$ cat config.mk
export PLATFORM = asap7
export DESIGN_NAME = usec_timer_flat
export DESIGN_NICKNAME = d
export VERILOG_FILES = /design/src/rtl/usec_timer_if.sv /design/src/rtl/usec_timer.sv /design/src/flat_wrapper.sv
export SDC_FILE = /design/constraint.sdc
export NUM_CORES = 1
export LEC_CHECK = 0
export ABC_AREA = 0
export ABC_CLOCK_PERIOD_IN_PS = 325
export BUFFER_PORTS_ARGS = -buffer_cell BUFx2_ASAP7_75t_R
export CORE_MARGIN = 2.5
export CORE_UTILIZATION = 55
export CORNER = TC
export DETAILED_ROUTE_END_ITERATION = 10
export HOLD_SLACK_MARGIN = 5.0
export PLACE_DENSITY = 0.85
export SYNTH_ARGS = -nofsm -noshare
export SYNTH_HDL_FRONTEND = slang
export SYNTH_SLANG_ARGS = --single-unit
$ cat constraint.sdc
# times in ps, capacitances in fF
create_clock -name clk -period 325 [get_ports clk]
set_input_delay 65 -clock clk [delete_from_list [all_inputs] [get_ports clk]]
set_output_delay 65 -clock clk [all_outputs]
set_load 0.5 [all_outputs]
$ cat src/rtl/usec_timer_if.sv
// Control/status bundle between the CPU and usec_timer.
//   master (CPU side): drives enable, load, load_value, auto_reload, irq_ack;
//                      observes count, irq, running.
//   slave (timer side): the reverse.
interface usec_timer_if #(
  parameter int unsigned WIDTH = 16
) ();
  logic             enable;
  logic             load;
  logic [WIDTH-1:0] load_value;
  logic             auto_reload;
  logic             irq_ack;
  logic [WIDTH-1:0] count;
  logic             irq;
  logic             running;

  modport master (
    output enable, load, load_value, auto_reload, irq_ack,
    input  count, irq, running
  );

  modport slave (
    input  enable, load, load_value, auto_reload, irq_ack,
    output count, irq, running
  );
endinterface

$ cat src/rtl/usec_timer.sv
// Programmable down-counting microsecond timer.
// The 1 MHz divider output (tick_in) is sampled as data, synchronised into the clk domain and
// edge-detected into single-cycle ticks. Every PRESCALE ticks the count decrements; reaching the
// end raises a sticky irq and either reloads (auto_reload) or stops in DONE.
// Ports:
//   clk      16 MHz system clock, rising edge
//   rst      synchronous active-low reset
//   tick_in  1 MHz square wave, asynchronous to clk
//   bus      control/status bundle (usec_timer_if.slave)
module usec_timer #(
  parameter int unsigned WIDTH    = 16,
  parameter int unsigned PRESCALE = 1   // legal range 1..256
) (
  input  logic        clk,
  input  logic        rst,
  input  logic        tick_in,
  usec_timer_if.slave bus
);

  localparam logic [7:0] PsMax = 8'(PRESCALE - 1);

  typedef enum logic [1:0] {StIdle, StRun, StDone} state_e;

  state_e           state_q;
  logic             s1_q, s2_q, s3_q;
  logic [7:0]       ps_q;
  logic [WIDTH-1:0] count_q;
  logic [WIDTH-1:0] reload_q;
  logic             irq_q;
  logic             running_q;
  logic             tick;
  logic             strobe;

  always_comb begin
    tick   = s2_q & ~s3_q;
    // Ticks only count while running and enabled; otherwise they are dropped, not queued.
    strobe = (state_q == StRun) && bus.enable && tick && (ps_q == PsMax);
  end

  always_ff @(posedge clk) begin
    if (!rst) begin
      state_q   <= StIdle;
      s1_q      <= 1'b0;
      s2_q      <= 1'b0;
      s3_q      <= 1'b0;
      ps_q      <= 8'd0;
      count_q   <= '0;
      reload_q  <= '0;
      irq_q     <= 1'b0;
      running_q <= 1'b0;
    end else begin
      s1_q <= tick_in;
      s2_q <= s1_q;
      s3_q <= s2_q;

      // Ack first so that an expiry in the same cycle overrides it.
      if (bus.irq_ack) begin
        irq_q <= 1'b0;
      end

      if (bus.load) begin
        count_q  <= bus.load_value;
        reload_q <= bus.load_value;
        ps_q     <= 8'd0;
        if (bus.load_value != '0) begin
          state_q   <= StRun;
          running_q <= 1'b1;
        end else begin
          state_q   <= StIdle;
          running_q <= 1'b0;
        end
      end else if ((state_q == StRun) && bus.enable && tick) begin
        if (strobe) begin
          ps_q <= 8'd0;
          if (count_q > WIDTH'(1)) begin
            count_q <= count_q - WIDTH'(1);
          end else if (count_q == WIDTH'(1)) begin
            irq_q <= 1'b1;
            if (bus.auto_reload) begin
              count_q <= reload_q;
            end else begin
              count_q   <= '0;
              state_q   <= StDone;
              running_q <= 1'b0;
            end
          end
        end else begin
          ps_q <= ps_q + 8'd1;
        end
      end
    end
  end

  assign bus.count   = count_q;
  assign bus.irq     = irq_q;
  assign bus.running = running_q;

endmodule
$ cat src/flat_wrapper.sv
// flat-port wrapper written by rule: the top's interface ports become plain ports
module usec_timer_flat 
#(
  parameter int unsigned WIDTH    = 16,
  parameter int unsigned PRESCALE = 1                        
)
  (clk, rst, tick_in, bus_enable, bus_load, bus_load_value, bus_auto_reload, bus_irq_ack, bus_count, bus_irq, bus_running);
  usec_timer_if #(.WIDTH(WIDTH)) bus_i ();
  input  logic clk;
  input  logic rst;
  input  logic tick_in;
  input wire logic [$bits(bus_i.enable)-1:0] bus_enable;
  input wire logic [$bits(bus_i.load)-1:0] bus_load;
  input wire logic [$bits(bus_i.load_value)-1:0] bus_load_value;
  input wire logic [$bits(bus_i.auto_reload)-1:0] bus_auto_reload;
  input wire logic [$bits(bus_i.irq_ack)-1:0] bus_irq_ack;
  output wire logic [$bits(bus_i.count)-1:0] bus_count;
  output wire logic [$bits(bus_i.irq)-1:0] bus_irq;
  output wire logic [$bits(bus_i.running)-1:0] bus_running;
  assign bus_i.enable = bus_enable;
  assign bus_i.load = bus_load;
  assign bus_i.load_value = bus_load_value;
  assign bus_i.auto_reload = bus_auto_reload;
  assign bus_i.irq_ack = bus_irq_ack;
  assign bus_count = bus_i.count;
  assign bus_irq = bus_i.irq;
  assign bus_running = bus_i.running;
  usec_timer #(.WIDTH(WIDTH), .PRESCALE(PRESCALE)) u_core (.clk(clk), .rst(rst), .tick_in(tick_in), .bus(bus_i));
endmodule
==> results of run 1 <==
## cells in the mapped netlist, types with 2 or more instances
cell	instances	share of area, %
NAND2x1	16	3.5
OAI21x1	5	1.5
BUFx2	17	3.1
NAND3x1	3	1.2
OR4x1	4	1.0
OR5x1	8	2.3
BUFx6f	3	1.1
OR2x2	5	1.1
AND5x1	10	2.9
AO22x1	9	3.0
AO32x1	9	2.6
OR3x1	11	2.4
AND3x1	17	3.7
AO21x1	9	2.0
AOI21x1	7	2.1
XNOR2x2	12	4.8
OA21x2	24	6.2
AND5x2	2	1.5
INVx1	44	4.8
AND4x1	5	1.3
AND2x2	10	2.2
DFFHQNx1	46	34
BUFx3	5	1.1
NOR2x1	12	2.6
OA211x2	18	5.3
## metal layers
layer / part of all wire [%] / global-route usage [%] / vias up / wire [um]
M3: 47 / 11.2 / 265 / 423
M6: 0 / 0 / 0 / 0
M7: 0 / 0 / - / 0
M1: - / - / 1217 / -
M2: 34 / 12.8 / 1637 / 305
M4: 16 / 3.17 / 25 / 141
M5: 2.5 / 1.23 / 0 / 22
## flip-flops by register name, summed over array words and instances (netlist names)
signal              count
u_core.s1_q             1
u_core.ps_q             8
u_core.reload_q        16
u_core.bus.irq          1
u_core.state_q          1
u_core.bus.count       16
u_core.s2_q             1
u_core.s3_q             1
u_core.bus.running      1
## kinds of logic after synthesis
logic type / share of synthesized area [%]
AOI/OAI and AO/OA: 24.4
and+or+nand+nor: 26.9
buffers and inverters: 10.1
DFF: 33.7
xor gates and xnor gates: 4.83
## report_power, final
part           internal [uW]  switching, uW  leakage (uW)
Combinational           54.7           49.8        0.0267
Clock                   50.4           56.6       0.00120
Sequential               176           6.67        0.0103
## per-stage QoR
step | setup slack [ps] | total power (uW) | util [%]
after floorplan | 43.1 | 272 | -
after global placement | 37.5 | 292 | 64.8
after detailed placement | 35.7 | 293 | 64.8
after CTS | 30.0 | 393 | 66.2
after global routing | 20.6 | 404 | 66.2
final | 28.2 | 394 | 66.2
## area by class of cell
type	instances	area, um^2
clock buffer	7	0.875
clock inverter	1	0.0729
fill	377	23.1
inverter	44	1.92
multi-input combinational	203	22.4
sequential	46	13.4
tap	60	1.75
timing repair buffer	61	4.75
## worst paths after layout
check | startpoint | to | slack (ps) | depth (start not counted)
min reg2reg | u_core.s1_q | u_core.s2_q | 49 | 1
max reg2reg | u_core.bus.count[3] | u_core.bus.count[14] | 28 | 6
min | tick_in | u_core.s1_q | 16 | 2
max | u_core.bus.count[3] | u_core.bus.count[14] | 28 | 6
==> metrics, run 1 <==
fin crit period=297 ps; Via-to-Cell Ratio=7.45; Setup CP Type=reg -> reg; router iterations before antenna repair=4; clock skew=6.98 ps; hpwl dp=690 um; worst hold path class=in -> reg; Total Neg Setup Slack=0 ps; Hold Buf Count CTS=0; Wirelength per Cell=between 2 and 2.5 um; DR vias=3144; IO Pins=41; endpoint class of the critical path=flip-flop; ANT cells=0; Clock Tree Buf Depth=2; slew at the pin closest to its max-slew limit=108 ps; share of cells above drive strength 1=40.3%; Crit-path slowest cell=DFFHQNx1; YS warnings=1; post-synth net total=341; CTS root buffer=BUFx2; Die Area=182 um^2; Congestion Overflow GR=0; CP cell instances=AND5x1 > BUFx3 > AND5x1 > XNOR2x2 > AO32x1 > AO22x2; CTS Buf Count=5; Port Buffers=40; delay-heaviest family, CP=simple AND/OR/NAND/NOR gates; post-route insts no fill=between 400 and 500; slew margin rel.=66.1%; post-synthesis cell area=about 40 um^2; Fin. Hold Viols=0; Max Transition Viols Final=0; Area Growth Syn to Fin=13.4%; fmax=between 3 and 4 GHz; H-Tree Level Count=2; post-synthesis sequential area ratio=33.7%; Hold Slack=~16 ps; gr usage total=5.85%; leakage power=0.0382 uW; area of the core=68.2 um^2; WP data arrival=359 ps; worst-path fanout max=10; vias in the first global route=~2800; status=finished, final reports clean; Synth Area per Inst=0.125 um^2; starting density of the core=58.4%; total routed wirelength=893 um; period utilization=91.3%; gp weighted congestion=roughly 0.6; flops & latches, synth=between 40 and 50; post-CTS sizing=0; first-pass GRT wire length=1.39 mm; remaining antenna violation count=0; Worst IR Drop VDD=3.03 mV; post-synth cell types=32; die width=13.5 um; Nets=384; initial DRC count=between 80 and 90; ys flop type=DFFHQNx1; most frequent cells in the layout=BUFx2, DFFHQNx1, INVx1; CP required=387 ps; Synth Instances=318; Worst setup SP type=flip-flop; DP Area=between 40 and 50 um^2; Chip Height=13.5 um; Post-CTS Setup Bufs=0; Placement Rows=30; RSZ-0062 raised after global routing=false; PD cells=8720 nW/um^2; WP buf/inv=1; Max-Cap Viols=0; design area=45.2 um^2; largest net degree at the start of global routing=35; Crit path largest cell delay=77 ps; placed insts=414; CTS clk-pin slew, worst paths=46 ps; cell mode on critical path=AND5x1; TritonCTS Sinks=46; Post-synth ARST share=0%; TritonCTS clock tree=done; DRC viols=0; later-pin clock latency in the skew report=59 ps; Setup-failing EPs final=0
Power figures use the tool's default switching activity.
==> run 2, diff against run 1 <==
--- a/config.mk
+++ b/config.mk
@@ -6,14 +6,14 @@
 export NUM_CORES = 1
 export LEC_CHECK = 0
 export ABC_AREA = 0
-export ABC_CLOCK_PERIOD_IN_PS = 325
+export ABC_CLOCK_PERIOD_IN_PS = 272
 export BUFFER_PORTS_ARGS = -buffer_cell BUFx2_ASAP7_75t_R
 export CORE_MARGIN = 2.5
-export CORE_UTILIZATION = 55
+export CORE_UTILIZATION = 53
 export CORNER = TC
 export DETAILED_ROUTE_END_ITERATION = 10
 export HOLD_SLACK_MARGIN = 5.0
-export PLACE_DENSITY = 0.85
+export PLACE_DENSITY = 0.86
 export SYNTH_ARGS = -nofsm -noshare
 export SYNTH_HDL_FRONTEND = slang
 export SYNTH_SLANG_ARGS = --single-unit
==> constraint.sdc (replaced) <==
# times in ps, capacitances in fF
create_clock -name clk -period 272 [get_ports clk]
set_input_delay 54.4 -clock clk [delete_from_list [all_inputs] [get_ports clk]]
set_output_delay 54.4 -clock clk [all_outputs]
set_load 0.5 [all_outputs]
==> metrics, run 2 (synthesis results as in run 1) <==
fmax=about 3.6 GHz; failing checks=negative setup slack; slew at the pin closest to its max-slew limit=89.4 ps; worst hold path class=in -> reg; CTS root buffer=BUFx2; slew margin rel.=between 70% and 80%; endpoint class of the critical path=flip-flop; Finished Core Util=66.7%; total routed wirelength=943 um; Port Buffers=40; final worst-path setup slack=-3.92 ps; gr usage total=under 10%; M3 wire len=approximately 450 um; DR vias=3286; clock skew=between 6 and 7 ps; Placement Rows=31; initial DRC count=between 80 and 90; CTS Buf Count=5; Fin. Hold Viols=0; Pwr Total=470 uW; Comb pwr share=30.7%; IO Pins=around 40; Wirelength per Cell=around 2.1 um; post-route insts no fill=450; Hold Buf Count CTS=0; Sequential Power Share=46.3%; CP required=331 ps; Net Sw Frac=just under 30%; WP data arrival=~330 ps; largest net degree at the start of global routing=35; hold_sp=tick_in; sw power=~140 uW; Hold Slack=11.4 ps; Chip Height=13.7 um; router iterations before antenna repair=2; status=finished, violations left; Setup CP Type=reg -> reg; most common cell after layout, fill and taps aside=BUFx2; placed insts=437; FF-to-FF setup slack=-4 ps; M2 Wirelength=322 um; Congestion Overflow GR=0; WHS Path Cells=2; period utilization=101%; CTS clk-pin slew, worst paths=42 ps; most frequent cells in the layout=BUFx2, DFFHQNx1, INVx1; Max-Cap Viols=0; Fillers=approximately 350; Die Area=187 um^2; dpl ws=-7.47 ps; fin crit period=about 280 ps; later-pin clock latency in the skew report=57 ps; Worst setup SP type=flip-flop; Setup-failing EPs final=9; worst-path fanout max=5; Min-Delay Endpoint=u_core.s1_q; starting density of the core=55.4%; hpwl dp=723 um; H-Tree Level Count=2; Nets=a little over 400; TritonCTS clock tree=done; Clock Power Share=between 20% and 30%; TritonCTS Sinks=46; internal power=333 uW; ANT cells=0; gp weighted congestion=0.599; remaining antenna violation count=0; worst r2r path cells=5; first-pass GRT wire length=between 1 and 1.5 mm; Max Transition Viols Final=0; WL M4=121 um; vias in the first global route=2999; share of cells above drive strength 1=45.9%; area of the core=71.9 um^2; Worst IR Drop VDD=around 2.9 mV; leakage power=0.0426 uW; Area Growth Syn to Fin=20.3%; DRC viols=0; Via-to-Cell Ratio=7.30; die width=13.7 um; PD cells=9810 nW/um^2; RSZ-0062 raised after global routing=true; Critical R2R Launch=u_core.bus.count[4]; Worst R2R End=u_core.bus.count[8]; Clock Tree Buf Depth=2
run 2: changes by cell type in the layout (fill, tap and decap cells not counted), moves of 2 or more:
cell,previous run,this run
AND5x2,2,4
AND3x2,0,2
BUFx3,21,43
AND3x1,17,15
AND5x1,10,8
BUFx6f,0,3
run 2: layer usage:
metal | vias up | global-route usage [%] | share of wire (%)
M1 | 1269 | - | -
M7 | - | 0 | 0
M6 | 0 | 0 | 0
M2 | 1740 | 12.8 | 34
M5 | 0 | 1.91 | 4.8
M4 | 31 | 2.31 | 13
M3 | 246 | 12.5 | 48
run 2: worst max path at each step:
stage / from / to / slack, ps / cells after the start
2_1_floorplan: u_core.bus.count[6] / u_core.bus.count[15] / -8 / 6
3_3_place_gp: bus_enable / u_core.ps_q[7] / -4 / 7
3_5_place_dp: u_core.bus.count[4] / u_core.bus.count[10] / -7 / 5
4_1_cts: u_core.bus.count[4] / u_core.bus.count[8] / 0.2 / 5
5_1_grt: u_core.bus.count[4] / u_core.bus.count[15] / -6 / 5
6_report: u_core.bus.count[4] / u_core.bus.count[8] / -4 / 5
run 2: final cells by class:
| class | count | area [um^2] | area share (%) |
|---|---|---|---|
| clock buffers | 8 | 0.758 | 1.58 |
| well taps | 62 | 1.81 | 3.77 |
| multi-input cells | 203 | 22.8 | 47.6 |
| inverters | 44 | 1.92 | 4.02 |
| repair buffers | 87 | 7.19 | 15.0 |
| flip-flops and latches | 46 | 13.4 | 28.0 |
run 2: worst max-delay path, stage by stage (launching register included):
cell,delay (ps)
DFFHQNx1,71
AND5x2,51
AND4x2,47
NOR3x1,34
OA211x2,41
AO32x1,31
run 2: repair_timing:
| item | CTS | global route |
|---|---|---|
| setup buffers | 4 | 0 |
| gates cloned | 1 | 0 |
| resized for setup | 2 | 3 |
| pin swaps | 3 | 3 |
| setup endpoints to repair | 14 | 13 |
run 2: through the flow:
stage	TNS, ps	cell area [um^2]
6_report	-17.9	47.9
5_1_grt	-39.9	47.9
4_1_cts	0	47.8
3_5_place_dp	-31.5	46.5
3_3_place_gp	-8.50	46.5
2_1_floorplan	-26.0	40.1
run 2: power by group through the flow:
stage / clock (uW) / combinational (uW) / sequential (uW)
global placement: 0 / 136 / 226
finish: 108 / 144 / 218
floorplan: 0 / 101 / 227
detailed placement: 0 / 137 / 227
CTS: 108 / 143 / 217
global route: 116 / 150 / 218
==> run 3, diff against run 2 <==
--- a/config.mk
+++ b/config.mk
@@ -9,11 +9,11 @@
 export ABC_CLOCK_PERIOD_IN_PS = 272
 export BUFFER_PORTS_ARGS = -buffer_cell BUFx2_ASAP7_75t_R
 export CORE_MARGIN = 2.5
-export CORE_UTILIZATION = 53
+export CORE_UTILIZATION = 50
 export CORNER = TC
 export DETAILED_ROUTE_END_ITERATION = 10
 export HOLD_SLACK_MARGIN = 5.0
-export PLACE_DENSITY = 0.86
+export PLACE_DENSITY = 0.82
 export SYNTH_ARGS = -nofsm -noshare
 export SYNTH_HDL_FRONTEND = slang
 export SYNTH_SLANG_ARGS = --single-unit
==> metrics, run 3 (synthesis results as in run 1) <==
status=finished, violations left; failing checks=negative setup slack; Critical R2R Launch=u_core.bus.count[9]; vias in the first global route=slightly above 3000; CP endpoint=u_core.bus.count[1]; Max-Cap Viols=0; CP Launch Point=u_core.bus.count[9]; H-Tree Level Count=2; Port Buffers=40; IO Pins=41; FF-to-FF setup slack=-7 ps; clock skew=5.25 ps; largest net degree at the start of global routing=between 40 and 50; ANT cells=0; TritonCTS Sinks=between 40 and 50; Area Growth Syn to Fin=23.1%; router iterations before antenna repair=4; Worst R2R End=u_core.bus.count[1]; hpwl dp=751 um; worst hold path class=in -> reg; dpl ws=-4.23 ps; gp weighted congestion=0.572; CTS Buf Count=5; Setup-failing EPs final=7; final worst-path setup slack=-6.67 ps; Die Area=a little under 200 um^2; leakage power=between 0.04 and 0.05 uW; gr usage total=approximately 6%; Nets=418; endpoint class of the critical path=flip-flop; period utilization=102%; WP data arrival=324 ps; initial DRC count=91; design area=49.0 um^2; share of cells above drive strength 1=46.5%; PD cells=10100 nW/um^2; fin crit period=279 ps; DR vias=~3300; die width=~14 um; total routed wirelength=979 um; Fin. Hold Viols=0; first-pass GRT wire length=1.52 mm; CTS root buffer=BUFx2; DP Area=46.8 um^2; Worst IR Drop VDD=around 3.3 mV; Worst setup SP type=flip-flop; area of the core=around 77 um^2; CP required=317 ps; RSZ-0062 raised after global routing=true; Clock Tree Buf Depth=2; Chip Height=13.9 um; CTS clk-pin slew, worst paths=44 ps; most frequent cells in the layout=BUFx3, BUFx2, DFFHQNx1; Setup CP Type=reg -> reg; slew margin rel.=72.8%; remaining antenna violation count=0; Congestion Overflow GR=0; slew at the pin closest to its max-slew limit=between 80 and 90 ps; DRC viols=0; later-pin clock latency in the skew report=roughly 58 ps; Max Transition Viols Final=0; Finished Core Util=64.1%; Wirelength per Cell=2.13 um; worst-path fanout max=8; starting density of the core=around 52%; worst r2r path cells=5; TritonCTS clock tree=done; most common cell after layout, fill and taps aside=BUFx3; Placement Rows=32; fmax=between 3 and 4 GHz; Via-to-Cell Ratio=7.26
## run 3: cell types whose count changed in the layout (fill, tap and decap cells not counted), sizes merged
cell	before	now
BUF	95	102
INV	44	45
## run 3: worst min-delay path by stage
stage                           start             end  slack (ps)  cells after the start
after CTS                     tick_in     u_core.s1_q           7                      2
after floorplan           u_core.s1_q     u_core.s2_q          48                      1
final                     bus_irq_ack  u_core.bus.irq          13                      3
after global placement    u_core.s1_q     u_core.s2_q          49                      1
after detailed placement  u_core.s1_q     u_core.s2_q          50                      1
after global routing      bus_irq_ack  u_core.bus.irq          10                      3
## run 3: layer usage
metal | vias to the layer above | track usage (%) | wire length, um
M3 | 289 | 11.4 | 456
M7 | - | 0 | 0
M5 | 0 | 1.76 | 43
M6 | 0 | 0 | 0
M1 | 1284 | - | -
M4 | 36 | 2.44 | 133
M2 | 1729 | 13.3 | 345
## run 3: area by class of cell
type,count,area (um^2)
clock buffer,7,0.875
clock inverter,1,0.0729
fill,398,27.5
inverter,44,1.92
multi-input combinational,203,22.9
sequential,46,13.4
tap,64,1.87
timing repair buffer,95,8.00
## run 3: where the power goes
group          internal (uW)  switching, uW  leakage [uW]
Clock                   60.3           68.9       0.00120
Combinational           82.7           67.2        0.0330
Sequential               210           7.57        0.0103
Total                    353            144        0.0445
## run 3: metrics by stage
stage	cells	hold WS (ps)	TNS, ps	power, uW
after floorplan	318	48.4	-26.0	327
after global placement	441	49.2	-1.58	363
after detailed placement	441	50.3	-27.0	364
after CTS	455	7.03	-12.6	490
after global routing	460	9.78	-61.2	509
final	460	12.6	-30.5	497
## run 3: repair_timing
item                                    in CTS  in global routing
endpoints found under the setup margin      12                 12
hold endpoints to repair                     0                  1
setup buffers                                6                  4
gates resized for setup                      1                  2
gates cloned                                 0                  0
hold buffers                                 0                  1
pin swaps                                    5                  3
## run 3: critical path: stages, from the launching register on
cell      delay, ps
DFFHQNx1         66
AND5x2           51
AND4x2           48
OA31x2           48
BUFx3            27
AO32x1           24
